### src/rtl/control_panel_io.sv
// Control panel I/O stage: applies the requested control word either as a
// registered pass-through (modo = 0) or one word per debounced press of the
// step button (modo = 1), with a one-cycle write-enable pulse per step.
module control_panel_io #(
    parameter int N_REG      = 8,
    parameter int MUX_W      = 7,
    parameter int CODE_W     = 3,
    parameter int DEB_CYCLES = 4
) (
    input  logic              clock,
    input  logic              reset,
    input  logic              modo,
    input  logic              passo_e,
    input  logic [N_REG-1:0]  escreve_e,
    input  logic [MUX_W-1:0]  seleciona_e,
    input  logic              RD_e,
    input  logic              OE_e,
    input  logic              CS_e,
    input  logic [CODE_W-1:0] codigo_e,
    output logic [N_REG-1:0]  escreve,
    output logic [MUX_W-1:0]  seleciona,
    output logic              RD,
    output logic              OE,
    output logic              CS,
    output logic [CODE_W-1:0] codigo,
    output logic              passo_ok,
    output logic              ocupado
);

    // The debounce counter is sized for the largest legal DEB_CYCLES (255).
    localparam int                CNT_W    = 8;
    localparam logic [CNT_W-1:0]  DEB_LAST = CNT_W'(DEB_CYCLES - 1);

    typedef enum logic [1:0] {
        IDLE   = 2'd0,
        APLICA = 2'd1,
        ESPERA = 2'd2
    } state_t;

    // Two-flop synchroniser stages for the raw button.
    logic             sync_p0;
    logic             sync_p1;

    // Debouncer state.
    logic [CNT_W-1:0] deb_cnt;
    logic             deb_level;
    logic             deb_level_d;
    logic             step_evt;

    // Step FSM and effective mode.
    state_t           state;
    logic             modo_ef;

    // Word captured at the step event; held on the outputs until the next step.
    logic [N_REG-1:0]  cap_escreve;
    logic [MUX_W-1:0]  cap_seleciona;
    logic              cap_rd;
    logic              cap_oe;
    logic              cap_cs;
    logic [CODE_W-1:0] cap_codigo;

    assign ocupado = (state != IDLE);

    // Bring the asynchronous button into the clock domain.
    always_ff @(posedge clock) begin
        if (reset) begin
            sync_p0 <= 1'b0;
            sync_p1 <= 1'b0;
        end else begin
            sync_p0 <= passo_e;
            sync_p1 <= sync_p0;
        end
    end

    // Debounce: flip the level after DEB_CYCLES consecutive disagreeing samples,
    // and register its rising edge as the one-cycle step event.
    always_ff @(posedge clock) begin
        if (reset) begin
            deb_cnt     <= '0;
            deb_level   <= 1'b0;
            deb_level_d <= 1'b0;
            step_evt    <= 1'b0;
        end else begin
            deb_level_d <= deb_level;
            step_evt    <= deb_level & ~deb_level_d;
            if (sync_p1 != deb_level) begin
                if (deb_cnt == DEB_LAST) begin
                    deb_level <= ~deb_level;
                    deb_cnt   <= '0;
                end else begin
                    deb_cnt <= deb_cnt + 1'b1;
                end
            end else begin
                deb_cnt <= '0;
            end
        end
    end

    // Step FSM with registered control-word outputs. The word is driven at the
    // capture edge so that it is visible during the APLICA cycle together with
    // passo_ok; the mode only changes while IDLE so a step always completes in
    // the mode it started in.
    always_ff @(posedge clock) begin
        if (reset) begin
            state         <= IDLE;
            modo_ef       <= modo;
            escreve       <= '0;
            seleciona     <= '0;
            RD            <= 1'b0;
            OE            <= 1'b0;
            CS            <= 1'b0;
            codigo        <= '0;
            passo_ok      <= 1'b0;
            cap_escreve   <= '0;
            cap_seleciona <= '0;
            cap_rd        <= 1'b0;
            cap_oe        <= 1'b0;
            cap_cs        <= 1'b0;
            cap_codigo    <= '0;
        end else begin
            passo_ok <= 1'b0;
            if (state == IDLE) begin
                modo_ef <= modo;
            end
            case (state)
                IDLE: begin
                    if (!modo_ef) begin
                        escreve   <= escreve_e;
                        seleciona <= seleciona_e;
                        RD        <= RD_e;
                        OE        <= OE_e;
                        CS        <= CS_e;
                        codigo    <= codigo_e;
                    end else if (step_evt) begin
                        cap_escreve   <= escreve_e;
                        cap_seleciona <= seleciona_e;
                        cap_rd        <= RD_e;
                        cap_oe        <= OE_e;
                        cap_cs        <= CS_e;
                        cap_codigo    <= codigo_e;
                        escreve       <= escreve_e;
                        seleciona     <= seleciona_e;
                        RD            <= RD_e;
                        OE            <= OE_e;
                        CS            <= CS_e;
                        codigo        <= codigo_e;
                        passo_ok      <= 1'b1;
                        state         <= APLICA;
                    end else begin
                        escreve <= '0;
                    end
                end
                APLICA: begin
                    escreve <= '0;
                    state   <= ESPERA;
                end
                ESPERA: begin
                    escreve   <= '0;
                    seleciona <= cap_seleciona;
                    RD        <= cap_rd;
                    OE        <= cap_oe;
                    CS        <= cap_cs;
                    codigo    <= cap_codigo;
                    if (!deb_level) begin
                        state <= IDLE;
                    end
                end
                default: begin
                    escreve <= '0;
                    state   <= IDLE;
                end
            endcase
        end
    end

endmodule

### config.mk
export PLATFORM = asap7
export DESIGN_NAME = control_panel_io
export DESIGN_NICKNAME = d
export VERILOG_FILES = /design/src/rtl/control_panel_io.sv
export SDC_FILE = /design/constraint.sdc
export NUM_CORES = 1
export LEC_CHECK = 0
export ABC_AREA = 1
export BUFFER_PORTS_ARGS = -buffer_cell BUFx2_ASAP7_75t_R
export CAP_MARGIN = 20
export CORE_UTILIZATION = 40
export CORNER = TC
export CTS_CLUSTER_SIZE = 25
export DETAILED_ROUTE_END_ITERATION = 8
export SLEW_MARGIN = 30
export SYNTH_ARGS = -nofsm -noshare
export SYNTH_HDL_FRONTEND = slang
export SYNTH_SLANG_ARGS = --single-unit
### constraint.sdc
# times in ps, capacitances in fF
create_clock -name clock -period 200 [get_ports clock]
set_input_delay 20 -clock clock [delete_from_list [all_inputs] [get_ports clock]]
set_output_delay 20 -clock clock [all_outputs]
set_load 0.5 [all_outputs]
=== After elaboration in Yosys (flattened, before gate mapping) ===
Cells that the tools add are included.

* Output and inout port bits: 23
* Bits of input ports: 25
* Register bits: 51

* Add/subtract/negate cells: 1
* Equality and inequality tests: 8
* Bitwise operators: 6
* Multiplexer cells: 24
* Reductions and logical operators: 11

{| class="wikitable"
|+ Operators by type and width
! cell !! number
|-
| $mux 8 || 2
|-
| $mux 7 || 2
|-
| $pmux 7 s2 || 1
|-
| $mux 1 || 9
|-
| $add 8x1->8 const B || 1
|-
| $eq 8x2->1 const B || 1
|-
| $mux 2 || 3
|-
| $mux 3 || 2
|-
| $ne 2x2->1 const B || 3
|-
| $pmux 1 s2 || 3
|-
| $pmux 2 s3 || 1
|-
| $pmux 3 s2 || 1
|-
| $reduce_and 3->1 || 2
|-
| $reduce_bool 2->1 || 3
|-
| $reduce_or 3->1 || 2
|-
| $not 1->1 || 5
|-
| $reduce_and 2->1 || 2
|-
| $ne 3x3->1 const B || 1
|-
| $eq 2x1->1 const B || 1
|-
| $eq 2x2->1 const B || 1
|-
| $logic_not 2->1 || 1
|-
| $reduce_or 2->1 || 1
|-
| $and 1x1->1 || 1
|-
| $ne 1x1->1 || 1
|}

=== Logic depth before layout (Yosys ltp) ===
Gate-level depths: netlist (run 1).

* Word-level depth: 3
* Mapped depth: 6
* Depth with buffers taken out: 5

=== Worst setup path before layout (run 1) ===
Ideal clock, no wire load.

* Path kind: register -> register
* Start point: reg deb_cnt[0]
* End point: reg deb_cnt[4]
* Buffers on the path: 0
* Path slack: -7.2 ps
* Data required time: 178.5 ps
* Data arrival time: 185.6 ps
* Clock period less this slack: 207.2 ps
* Cell stages (with the launch flop): 5
* Setup time: 21.5 ps
* Cells stage by stage: DFFHQNx1 NOR2x1 NAND2x1 XNOR2x2 NOR2x1

* Cells in the longest elaborated chain, start to end: 2

{| class="wikitable"
|+ RTL lines
! item !! line !! RTL
|-
| from (decl) || 45 || <nowiki>logic [CNT_W-1:0] deb_cnt;</nowiki>
|-
| from (signal assigned) || 91 || <nowiki>deb_cnt <= deb_cnt + 1'b1;</nowiki>
|-
| branches (longest 2 deep; another with $add 8x1->8) || -- ||
|}

Several ways; the timed one is not identified.
A chain may end at the register's enable or synchronous reset.

=== Worst setup path after layout (run 1) ===
* Start point: reg state[1]
* End point: out ocupado

* Cells in the longest elaborated chain, start to end: 1

{| class="wikitable"
|+ RTL lines
! item !! line !! RTL
|-
| from (decl) || 51 || <nowiki>state_t state;</nowiki>
|-
| from (signal assigned) || 105 || <nowiki>state <= IDLE;</nowiki>
|-
| from (signal assigned) || 148 || <nowiki>state <= APLICA;</nowiki>
|-
| from (signal assigned) || 155 || <nowiki>state <= ESPERA;</nowiki>
|-
| $reduce_bool 2->1 || 62 || <nowiki>assign ocupado = (state != IDLE);</nowiki>
|-
| to (decl) || 27 || <nowiki>output logic ocupado</nowiki>
|}

Every way passes these cells.

==> results.env, run 1 <==
SETUP.REG_TO_REG.WORST_SLACK_PS=-3
CRITICAL_PATH_PEAK_FANOUT=2
CLOCK_SINKS=51
SHARE_COMB_OF_TOTAL_POWER=0.121
VIA_DENSITY_PER_INSTANCE=5.44
CLOCK_POWER_SHARE=0.389
VIOLATIONS_IN_THE_FINAL_REPORTS='setup timing'
SYNTH_CELLS=252
HOLD_VIOL_FINAL=0
R2R-START='state[1]$_SDFFE_PP0P_'
VIA_COUNT=2366
WIRE_LENGTH_OF_THE_FIRST_GLOBAL_ROUTING_PASS_UM=942
MAXSLEWVIOLCOUNT=0
GRT_SETUP_UNREPAIRED='true'
TIMING.CRITICAL_PATH.REQUIRED_PS=180
CTS_ROOT_BUFFER='BUFx2_ASAP7_75t_R'
ROUTABILITYCONGESTION=0.501
NUM_IO_PINS=48
REMAINING_MAX_SLEW_BUDGET_AT_THE_TIGHTEST_PIN=0.743
POWER.DENSITY_mW_PER_MM2=13900
POSTSYNTHREGISTERBITS=51
POWER.IR.VDD_WORST_uV=5570
NET-SWITCHING-POWER_uW=137
START_UTIL=0.410
DESIGN.DIE.AREA_UM2=123
PLACE_AREA_UM2=39.4
DRC=0
ROWS=33
POSTROUTEANTENNANETS=0
TRITONCTS='built'
DIE_X_UM=11.1
POST-PLACE-CELLS=369
GRT.OVERFLOW.TOTAL=0
GLOBAL_ROUTE.USAGE.TOTAL=0.0582
MAX-CAP-VIOLATIONS=0
LARGEST_NET_DEGREE_AT_THE_START_OF_GLOBAL_ROUTING=31
POST-ROUTE-MIN-PERIOD_PS=204
NUMBER_OF_GLOBAL_ROUTE_VIAS_BEFORE_REPAIR=2304
TIMING.CRITICAL_PATH.FROM_TYPE='flip-flop'
SEQUENTIALPOWERSHARE=0.490
WORST_SLEW_PIN_SLEW_PS=82.2
CTS_INSERTED_BUFFERS=5
ROUTEDWLPERCELL_UM=1.31
MOSTFREQUENTLAYOUTCELL='BUFx2_ASAP7_75t_R'
MOSTFREQUENTLAYOUTCELLS='BUFx2_ASAP7_75t_R (93), DFFHQNx1_ASAP7_75t_R (51), INVx1_ASAP7_75t_R (32)'
SYNTH-SEQ-AREA-SHARE=0.449
SYNTH_AREA_PER_CELL_UM2=0.132
WORST_HOLD_PATH.NUM_CELLS=4
FINAL.PERIOD_UTILIZATION=1.02
CP_DATA_ARRIVAL_TIME_PS=184
WORST_SETUP_HOLD_PATH_CLK_SLEW_PS=49
FMAX_MHz=4900
CLOCK_TREE.HTREE_LEVEL_COUNT=2
HOLD_PATH_STARTPOINT='escreve_e[2]'
ROUTED_WL_UM=570
CRITPATHKIND='flip-flop to primary output'
STATUS='finished, violations left'
DRT_FIRST_ITER_VIOLATIONS=56
POST_LAYOUT_NONFILLER_INSTANCES=435
SETUP-VIOLATIONS-FINAL=14
TIMING.HOLD.WS_PS=2.62
CRITPATHCAPTURETYPE='primary output'
NETSWITCHINGFRACTION=0.217
FINAL_DESIGN_AREA_NO_FILL_UM2=45.5
BUFFER_PORTS.INSERTED=47
DETAILEDROUTE.FIRSTPASSITERATIONCOUNT=3
NNETSFINAL=393
MIN_DELAY_WORST_ENDPOINT='escreve[2]$_SDFF_PP0_'
CTS-ROOT-TO-SINK-BUFFERS=2
R2R_WORST_PATH_DEPTH=6
DIE_HEIGHT_UM=11.1
CORE_UM2=80.8
HOLD_PATH.CLASS='input pin to flip-flop'
AREA_GROWTH_SYN_TO_LAYOUT_PCT=37.1
POST_ROUTE_CELLS_DRIVE_ABOVE_1_SHARE=0.477
SYNTHESIS.NETS=277
YOSYSWARNINGCOUNT=1
CELLLEAKAGEPOWER_nW=42.7
CLOCK_SKEW_PS=4.80
PLACE.DETAILED.HPWL_UM=388
ANTENNA_CELLS_INSERTED=0
WORST_SKEW_PAIR.LATE_LATENCY_PS=58
MIN_SETUP_SLACK_POST_ROUTE_PS=-4.21
SYNTH.DISTINCT_CELLS=18
REGTOREGENDPOINT='codigo[0]$_SDFFE_PP0P_'
SYNTHESIS.AREA_UM2=33.2
INTPOWER_uW=494
-- worst max-delay path: stages (launching register included) --
cell                  delay, ps
DFFHQNx1_ASAP7_75t_R         62
AND2x2_ASAP7_75t_R           26
BUFx6f_ASAP7_75t_R           18
INVx2_ASAP7_75t_R             5
BUFx3_ASAP7_75t_R            15
-- sequential cells by signal, summed over array words and instances, names as in the netlist --
signal and cells:
CS 1, OE 1, RD 1, cap_codigo 3, cap_cs 1, cap_oe 1, cap_rd 1, cap_seleciona 7
codigo 3, deb_cnt 8, deb_level 1, deb_level_d 1, escreve 8, modo_ef 1, passo_ok 1, seleciona 7
state 2, step_evt 1, sync_p0 1, sync_p1 1
-- cell families after synthesis --
group | Yosys count | synth area share
AO/OA/AOI/OAI | 76 | 0.255
XOR/XNOR | 5 | 0.0242
buffers and inverters | 46 | 0.0756
flip-flops | 51 | 0.449
AND/OR/NAND/NOR | 74 | 0.197
-- routing by layer --
metal	part of all wire	GRT usage	routed length, um	vias to the layer above
M1	-	-	-	1042
M2	0.41	0.121	233	1201
M3	0.47	0.115	268	86
M4	0.056	0.0197	32	37
M5	0.063	0.0287	36	0
M6	0	0	0	0
M7	0	0	0	-
-- power groups by stage --
stage / Sequential [mW] / Clock (mW) / Combinational (mW)
finish: 0.309 / 0.245 / 0.0765
floorplan: 0.323 / 0 / 0.0352
detailed placement: 0.323 / 0 / 0.0579
global placement: 0.323 / 0 / 0.0576
global route: 0.309 / 0.257 / 0.0806
CTS: 0.309 / 0.249 / 0.0699
-- timing repair --
item | 4_1_cts | 5_1_grt
setup endpoints to repair | 6 | 30
hold buffers | 37 | 5
endpoints found under the hold margin | 41 | 5
pin swaps | 3 | 15
setup buffers | 5 | 9
resized for setup | 2 | 7
gates cloned | 0 | 2
-- final cells by class --
type | count | area [um2]
Clock buffer | 8 | 1.44
Fill cell | 459 | 35.4
Inverter | 34 | 1.52
Multi-Input combinational cell | 155 | 15.9
Sequential cell | 51 | 14.9
Tap cell | 66 | 1.92
Timing Repair Buffer | 121 | 9.80
-- worst max-delay path by stage --
stage	start	end	slack, ps	cells past startpoint
floorplan	modo_ef$_DFFE_PP_	seleciona[2]$_SDFFE_PP0P_	-6	5
global placement	state[0]$_SDFFE_PP0P_	modo_ef$_DFFE_PP_	3	5
detailed placement	state[0]$_SDFFE_PP0P_	modo_ef$_DFFE_PP_	-0.2	5
CTS	state[1]$_SDFFE_PP0P_	ocupado	-7	4
global route	state[1]$_SDFFE_PP0P_	ocupado	-15	4
finish	state[1]$_SDFFE_PP0P_	ocupado	-4	4
-- cells in the mapped netlist --
master | count | share of area
OAI21x1_ASAP7_75t_R | 18 | 0.063
OR3x1_ASAP7_75t_R | 1 | 0.0026
NOR2x1_ASAP7_75t_R | 18 | 0.047
INVx1_ASAP7_75t_R | 33 | 0.044
AOI21x1_ASAP7_75t_R | 30 | 0.11
XNOR2x2_ASAP7_75t_R | 3 | 0.015
XOR2x2_ASAP7_75t_R | 2 | 0.0097
DFFHQNx1_ASAP7_75t_R | 51 | 0.45
AND2x2_ASAP7_75t_R | 9 | 0.024
INVx2_ASAP7_75t_R | 1 | 0.0018
NAND2x1_ASAP7_75t_R | 21 | 0.055
NAND2x2_ASAP7_75t_R | 1 | 0.0044
AND3x1_ASAP7_75t_R | 24 | 0.063
BUFx2_ASAP7_75t_R | 7 | 0.015
AO21x1_ASAP7_75t_R | 1 | 0.0026
BUFx6f_ASAP7_75t_R | 1 | 0.0044
OA21x2_ASAP7_75t_R | 27 | 0.083
BUFx3_ASAP7_75t_R | 4 | 0.011
-- per-stage QoR --
stage / total power [mW] / setup slack (ps) / utilization / TNS, ps
floorplan: 0.358 / -5.93 / - / -38.6
global placement: 0.380 / 2.53 / 0.487 / 0
detailed placement: 0.381 / -0.203 / 0.487 / -0.203
CTS: 0.628 / -7.11 / 0.544 / -24.4
global route: 0.647 / -14.8 / 0.562 / -197
finish: 0.631 / -4.21 / 0.562 / -23.3
Power figures use the tool's default switching activity.
==> inputs of run 2 (changes only) <==
--- a/config.mk
+++ b/config.mk
@@ -9,8 +9,11 @@
 export BUFFER_PORTS_ARGS = -buffer_cell BUFx2_ASAP7_75t_R
 export CAP_MARGIN = 20
-export CORE_UTILIZATION = 40
+export CELL_PAD_IN_SITES_DETAIL_PLACEMENT = 1
+export CELL_PAD_IN_SITES_GLOBAL_PLACEMENT = 2
+export CORE_UTILIZATION = 32
 export CORNER = TC
 export CTS_CLUSTER_SIZE = 25
 export DETAILED_ROUTE_END_ITERATION = 8
+export PLACE_DENSITY_LB_ADDON = 0.1
 export SLEW_MARGIN = 30
 export SYNTH_ARGS = -nofsm -noshare
==> constraint.sdc (replaced) <==
# times in ps, capacitances in fF
create_clock -name clock -period 200 [get_ports clock]
set_input_delay 30 -clock clock [delete_from_list [all_inputs] [get_ports clock]]
set_output_delay 30 -clock clock [all_outputs]
set_load 0.5 [all_outputs]
==> results.env, run 2 (synthesis gave the netlist of run 1 again) <==
DESIGN.DIE.AREA_UM2=148  # was 123 um2
CTS-ROOT-TO-SINK-BUFFERS=2  # unchanged
FINAL.PERIOD_UTILIZATION=1.09  # was 1.02
MIN_DELAY_WORST_ENDPOINT='deb_level_d$_SDFF_PP0_'  # was escreve[2]$_SDFF_PP0_
ROUTEDWLPERCELL_UM=1.45  # was 1.31 um
CRITPATHCAPTURETYPE='primary output'  # unchanged
REGTOREGENDPOINT='codigo[0]$_SDFFE_PP0P_'  # unchanged
CPPEAKSTAGEDELAY_PS=65  # was 62 ps
SETUP.REG_TO_REG.WORST_SLACK_PS=-2  # was -3 ps
FIN_TOTAL_PWR_uW=498  # was 631 uW
ROUTED-WL-M3_UM=286  # was 268 um
ROUTABILITYCONGESTION=0.495  # was 0.501
BIGGESTREGSBYFLOPS='deb_cnt (8), escreve (8)'  # unchanged
HOLD_PATH.CLASS='input pin to flip-flop'  # unchanged
CLOCK_SKEW_PS=7.10  # was 4.80 ps
POSTROUTEANTENNANETS=0  # unchanged
CORE_UM2=101  # was 80.8 um2
FMAX_MHz=4590  # was 4900 MHz
AREA_GROWTH_SYN_TO_LAYOUT_PCT=31.0  # was 37.1%
CRITPATHKIND='flip-flop to primary output'  # unchanged
FINISH.UTILIZATION=0.428  # was 0.562
LARGEST_NET_DEGREE_AT_THE_START_OF_GLOBAL_ROUTING=31  # unchanged
NUM_IO_PINS=48  # unchanged
DRT_FIRST_ITER_VIOLATIONS=38  # was 56
ANTENNA_CELLS_INSERTED=0  # unchanged
POWER.IR.VDD_WORST_uV=3280  # was 5570 uV
M4WIRELENGTH_UM=36  # was 32 um
WORST_SKEW_PAIR.LATE_LATENCY_PS=59  # was 58 ps
NFILLCELLS=662  # was 459
GRT_SETUP_UNREPAIRED='true'  # unchanged
CTS_ROOT_BUFFER='BUFx2_ASAP7_75t_R'  # unchanged
DIE_X_UM=12.2  # was 11.1 um
R2R-START='state[0]$_SDFFE_PP0P_'  # was state[1]$_SDFFE_PP0P_
STATUS='finished, violations left'  # unchanged
CP_DATA_ARRIVAL_TIME_PS=188  # was 184 ps
GLOBAL_ROUTE.USAGE.TOTAL=0.0526  # was 0.0582
CLOCK_POWER_SHARE=0.242  # was 0.389
NNETSFINAL=374  # was 393
HOLD_PATH_STARTPOINT='reset'  # was escreve_e[2]
VIA_DENSITY_PER_INSTANCE=5.43  # was 5.44
ROUTED.TOP_LAYER='M5'  # unchanged
VIA_COUNT=2291  # was 2,366
WORST_HOLD_PATH.NUM_CELLS=3  # was 4
TIMING.CRITICAL_PATH.FROM_TYPE='flip-flop'  # unchanged
WIRE_LENGTH_OF_THE_FIRST_GLOBAL_ROUTING_PASS_UM=1010  # was 942 um
CLOCK_SINKS=51  # unchanged
GRT.OVERFLOW.TOTAL=0  # unchanged
BUFFER_PORTS.INSERTED=47  # unchanged
DRT-M2-WL_UM=264  # was 233 um
POST-ROUTE-MIN-PERIOD_PS=218  # was 204 ps
HOLD_VIOL_FINAL=0  # unchanged
NUMBER_OF_GLOBAL_ROUTE_VIAS_BEFORE_REPAIR=2291  # was 2,304
ROUTED_WL_UM=613  # was 570 um
MIN_SETUP_SLACK_POST_ROUTE_PS=-18.1  # was -4.21 ps
ROWS=37  # was 33
REMAINING_MAX_SLEW_BUDGET_AT_THE_TIGHTEST_PIN=0.735  # was 0.743
CRITICAL_PATH_PEAK_FANOUT=2  # unchanged
INTPOWER_uW=374  # was 494 uW
POST_ROUTE_CELLS_DRIVE_ABOVE_1_SHARE=0.448  # was 0.477
ORDERED_LIST_OF_CELLS_ON_THE_WORST_PATH='AND2x4 > BUFx6f > INVx2 > BUFx3'  # was AND2x2 > BUFx6f > INVx2 > BUFx3
SLOWEST_STAGE='DFFHQNx1_ASAP7_75t_R'  # unchanged
DETAILEDROUTE.FIRSTPASSITERATIONCOUNT=2  # was 3
SETUP-VIOLATIONS-FINAL=2  # was 14
START_UTIL=0.327  # was 0.410
CP-STARTPOINT='state[0]$_SDFFE_PP0P_'  # was state[1]$_SDFFE_PP0P_
CTS_INSERTED_BUFFERS=5  # unchanged
CELLLEAKAGEPOWER_nW=40.3  # was 42.7 nW
R2R_WORST_PATH_DEPTH=6  # unchanged
NET-SWITCHING-POWER_uW=124  # was 137 uW
SEQUENTIALPOWERSHARE=0.621  # was 0.490
SHARE_COMB_OF_TOTAL_POWER=0.138  # was 0.121
MAX-CAP-VIOLATIONS=0  # unchanged
WORST_SETUP_HOLD_PATH_CLK_SLEW_PS=45  # was 49 ps
PLACE.DETAILED.HPWL_UM=418  # was 388 um
TRITONCTS='built'  # unchanged
DRC=0  # unchanged
CLOCK_TREE.HTREE_LEVEL_COUNT=2  # unchanged
NETSWITCHINGFRACTION=0.249  # was 0.217
VIOLATIONS_IN_THE_FINAL_REPORTS='setup timing'  # unchanged
TIMING.CRITICAL_PATH.REQUIRED_PS=170  # was 180 ps
MOSTFREQUENTLAYOUTCELL='BUFx2_ASAP7_75t_R'  # unchanged
WORST_SLEW_PIN_SLEW_PS=84.7  # was 82.2 ps
DIE_HEIGHT_UM=12.2  # was 11.1 um
MOSTFREQUENTLAYOUTCELLS='BUFx2_ASAP7_75t_R (76), DFFHQNx1_ASAP7_75t_R (51), INVx1_ASAP7_75t_R (31)'  # was BUFx2_ASAP7_75t_R (93), DFFHQNx1_ASAP7_75t_R (51), INVx1_ASAP7_75t_R (32)
MAXSLEWVIOLCOUNT=0  # unchanged
POWER.DENSITY_mW_PER_MM2=11500  # was 13,900 mW/mm2
-- run 2: through the flow --
stage	setup WS (ps)	TNS [ps]	hold slack, ps	cells	area (um2)
2_1_floorplan	-5.93	-38.6	25.5	252	33.3
3_3_place_gp	4.97	0	49.1	376	39.6
3_5_place_dp	2.17	0	49.7	376	39.6
4_1_cts	-21.6	-60.5	0.845	406	41.9
5_1_grt	-27.4	-162	0.0721	422	43.4
6_report	-18.1	-19.7	3.39	422	43.4
-- run 2: per-layer routing --
metal,up-vias,track usage
M5,0,0.0210
M1,1002,-
M6,0,0
M4,32,0.0211
M3,72,0.104
M7,-,0
M2,1185,0.112
-- run 2: worst max-delay path by stage --
| stage | depth (start not counted) | slack, ps | to |
|---|---|---|---|
| finish | 4 | -18 | ocupado |
| global placement | 4 | 5 | cap_codigo[1]$_SDFFE_PP0P_ |
| floorplan | 5 | -6 | seleciona[2]$_SDFFE_PP0P_ |
| global route | 4 | -27 | ocupado |
| detailed placement | 4 | 2 | cap_seleciona[0]$_SDFFE_PP0P_ |
| CTS | 4 | -22 | ocupado |
-- run 2: area by class of cell --
cell class | count | area, um2 | area share
multi-input combinational | 155 | 16.0 | 0.368
sequential | 51 | 14.9 | 0.343
timing repair buffer | 102 | 8.46 | 0.195
inverter | 34 | 1.53 | 0.0353
tap | 74 | 2.16 | 0.0497
clock buffer | 6 | 0.437 | 0.0101
-- run 2: timing repair --
action | CTS | global route
setup endpoints to repair | 4 | 32
gates resized for setup | 4 | 6
pin swaps | 4 | 2
setup buffers | 3 | 11
hold buffers | 21 | 3
endpoints found under the hold margin | 12 | 4
gates cloned | 0 | 2
-- run 2: critical path: cells and delay by family, from the launching register on --
kind,cells,cell delay (ps)
DFF,1,65
buffers and inverters,3,37
and+or+nand+nor,1,27
-- run 2: power by group through the flow --
stage                     Clock [mW]  Sequential (mW)  Combinational [mW]
after global placement             0            0.323              0.0577
after floorplan                    0            0.323              0.0352
after detailed placement           0            0.323              0.0577
final                          0.120            0.309              0.0685
after CTS                      0.125            0.309              0.0647
after global routing           0.133            0.309              0.0732
==> inputs of run 3 (changes only) <==
Settings changed: CORE_MARGIN set to 2.5, HOLD_SLACK_MARGIN set to 5.0.
==> results.env, run 3 (synthesis gave the netlist of run 1 again) <==
DRC=0  # unchanged
POST-ROUTE-MIN-PERIOD_PS=219  # was 218 ps
GRT_SETUP_UNREPAIRED='true'  # unchanged
CLOCK_SKEW_PS=5.16  # was 7.10 ps
LARGEST_NET_DEGREE_AT_THE_START_OF_GLOBAL_ROUTING=31  # unchanged
SETUP.REG_TO_REG.WORST_SLACK_PS=-15  # was -2 ps
CLOCK_TREE.HTREE_LEVEL_COUNT=2  # unchanged
ANTENNA_CELLS_INSERTED=0  # unchanged
WIRE_LENGTH_OF_THE_FIRST_GLOBAL_ROUTING_PASS_UM=1080  # was 1010 um
HOLD_PATH.CLASS='input pin to flip-flop'  # unchanged
FINAL_DESIGN_AREA_NO_FILL_UM2=44.5  # was 43.4 um2
POST_ROUTE_CELLS_DRIVE_ABOVE_1_SHARE=0.468  # was 0.448
PLACE_AREA_UM2=39.8  # was 39.6 um2
CTS_INSERTED_BUFFERS=5  # unchanged
POWER.DENSITY_mW_PER_MM2=11800  # was 11,500 mW/mm2
CTS-ROOT-TO-SINK-BUFFERS=2  # unchanged
TRITONCTS='built'  # unchanged
DP_WORST_SETUP_SLACK_PS=6.85  # was 2.17 ps
CTS_ROOT_BUFFER='BUFx2_ASAP7_75t_R'  # unchanged
MAXSLEWVIOLCOUNT=0  # unchanged
AREA_GROWTH_SYN_TO_LAYOUT_PCT=34.1  # was 31.0%
NNETSFINAL=385  # was 374
WORST_SLEW_PIN_SLEW_PS=82.4  # was 84.7 ps
CLOCK_SINKS=51  # unchanged
ROUTEDWLPERCELL_UM=1.57  # was 1.45 um
CPPEAKSTAGEDELAY_PS=66  # was 65 ps
BUFFER_PORTS.INSERTED=47  # unchanged
NUMBER_OF_GLOBAL_ROUTE_VIAS_BEFORE_REPAIR=2270  # was 2,291
GLOBAL_ROUTE.USAGE.TOTAL=0.0357  # was 0.0526
FIN_TOTAL_PWR_uW=526  # was 498 uW
MOSTFREQUENTLAYOUTCELLS='BUFx2_ASAP7_75t_R (86), DFFHQNx1_ASAP7_75t_R (51), INVx1_ASAP7_75t_R (32)'  # was BUFx2_ASAP7_75t_R (76), DFFHQNx1_ASAP7_75t_R (51), INVx1_ASAP7_75t_R (31)
SLOWEST_STAGE='DFFHQNx1_ASAP7_75t_R'  # unchanged
WORST_SKEW_PAIR.LATE_LATENCY_PS=57  # was 59 ps
POWER.IR.VDD_WORST_uV=3720  # was 3280 uV
VIA_COUNT=2348  # was 2,291
CP_DATA_ARRIVAL_TIME_PS=189  # was 188 ps
VIOLATIONS_IN_THE_FINAL_REPORTS='setup timing'  # unchanged
FINAL.PERIOD_UTILIZATION=1.09  # about the same
DRT_FIRST_ITER_VIOLATIONS=12  # was 38
FMAX_MHz=4570  # was 4590 MHz
FIN_TNS_SETUP_PS=-72.4  # was -19.7 ps
M4WIRELENGTH_UM=45  # was 36 um
SETUP-VIOLATIONS-FINAL=8  # was 2
NUM_IO_PINS=48  # unchanged
WORST_SETUP_HOLD_PATH_CLK_SLEW_PS=45  # about the same
DETAILEDROUTE.FIRSTPASSITERATIONCOUNT=3  # was 2
ROUTABILITYCONGESTION=0.499  # was 0.495
POSTROUTEANTENNANETS=0  # unchanged
ROUTED-WL-M3_UM=308  # was 286 um
PLACE.DETAILED.HPWL_UM=502  # was 418 um
TIMING.CRITICAL_PATH.FROM_TYPE='flip-flop'  # unchanged
REMAINING_MAX_SLEW_BUDGET_AT_THE_TIGHTEST_PIN=0.742  # was 0.735
MIN_SETUP_SLACK_POST_ROUTE_PS=-18.9  # was -18.1 ps
VIA_DENSITY_PER_INSTANCE=5.42  # was 5.43
CELLLEAKAGEPOWER_nW=41.0  # was 40.3 nW
CRITICAL_PATH_PEAK_FANOUT=3  # was 2
MAX-CAP-VIOLATIONS=0  # unchanged
MOSTFREQUENTLAYOUTCELL='BUFx2_ASAP7_75t_R'  # unchanged
DIE_HEIGHT_UM=15.2  # was 12.2 um
TIMING.CRITICAL_PATH.REQUIRED_PS=170  # about the same
DIE_X_UM=15.2  # was 12.2 um
BIGGESTREGSBYFLOPS='deb_cnt (8), escreve (8)'  # unchanged
HOLD_VIOL_FINAL=0  # unchanged
CRITPATHCAPTURETYPE='primary output'  # unchanged
START_UTIL=0.338  # was 0.327
STATUS='finished, violations left'  # unchanged
ORDERED_LIST_OF_CELLS_ON_THE_WORST_PATH='AND2x2 > BUFx6f > INVx2 > BUFx3'  # was AND2x4 > BUFx6f > INVx2 > BUFx3
CORE_UM2=98.2  # was 101 um2
CP.BUFFERS_INVERTERS=3  # unchanged
ROWS=36  # was 37
TIMING.HOLD.WS_PS=12.5  # was 3.39 ps
GRT.OVERFLOW.TOTAL=0  # unchanged
DESIGN.DIE.AREA_UM2=230  # was 148 um2
ROUTED_WL_UM=678  # was 613 um
DRT-M2-WL_UM=289  # was 264 um
CRITPATHKIND='flip-flop to primary output'  # unchanged
CRITPATHTOPFAMILY='flip-flops'  # unchanged
[run 3: stage by stage]
step                std cells   util
floorplan                 252      -
global placement          377  0.406
detailed placement        377  0.406
global route              433  0.453
finish                    433  0.453
CTS                       421  0.440
[run 3: worst reg2reg max path, delay by kind of cell, from the launching register on]
family	cells	stage delay, ps
AO/OA/AOI/OAI	1	23
AND/OR/NAND/NOR	3	65
flip-flops	1	66
buffers and inverters	2	50
[run 3: final timing paths]
check / to / from / cells after the start
hold / removal: sync_p1$_SDFF_PP0_ / reset / 4
setup reg to reg: modo_ef$_DFFE_PP_ / state[1]$_SDFFE_PP0P_ / 6
hold reg to reg: sync_p1$_SDFF_PP0_ / sync_p0$_SDFF_PP0_ / 1
setup / recovery: ocupado / state[1]$_SDFFE_PP0P_ / 4
[run 3: area by class of cell]
cell class                      count  area, um2
Multi-Input combinational cell    155       16.0
Timing Repair Buffer              113       9.30
Inverter                           34       1.52
Tap cell                           72       2.10
Clock buffer                        8      0.671
Sequential cell                    51       14.9
Fill cell                         691       53.7
[run 3: power breakdown]
group          leakage (nW)  internal [mW]  switching, mW
combinational          29.0         0.0408         0.0334
clock                 0.682         0.0486         0.0939
sequential             11.3          0.306        0.00273
total                  41.0          0.396          0.130
[run 3: repair_timing]
action,in CTS,in global routing
gates resized for setup,3,6
setup endpoints to repair,1,30
hold buffers,33,1
gates cloned,0,1
hold endpoints to repair,37,1
pin swaps,3,11
setup buffers,3,11
[run 3: routing by layer]
layer,vias up,part of all wire,track usage
M3,77,0.45,0.0678
M1,1026,-,-
M2,1214,0.43,0.0756
M5,0,0.052,0.0136
M4,31,0.066,0.0175
M7,-,0,0
M6,0,0,0
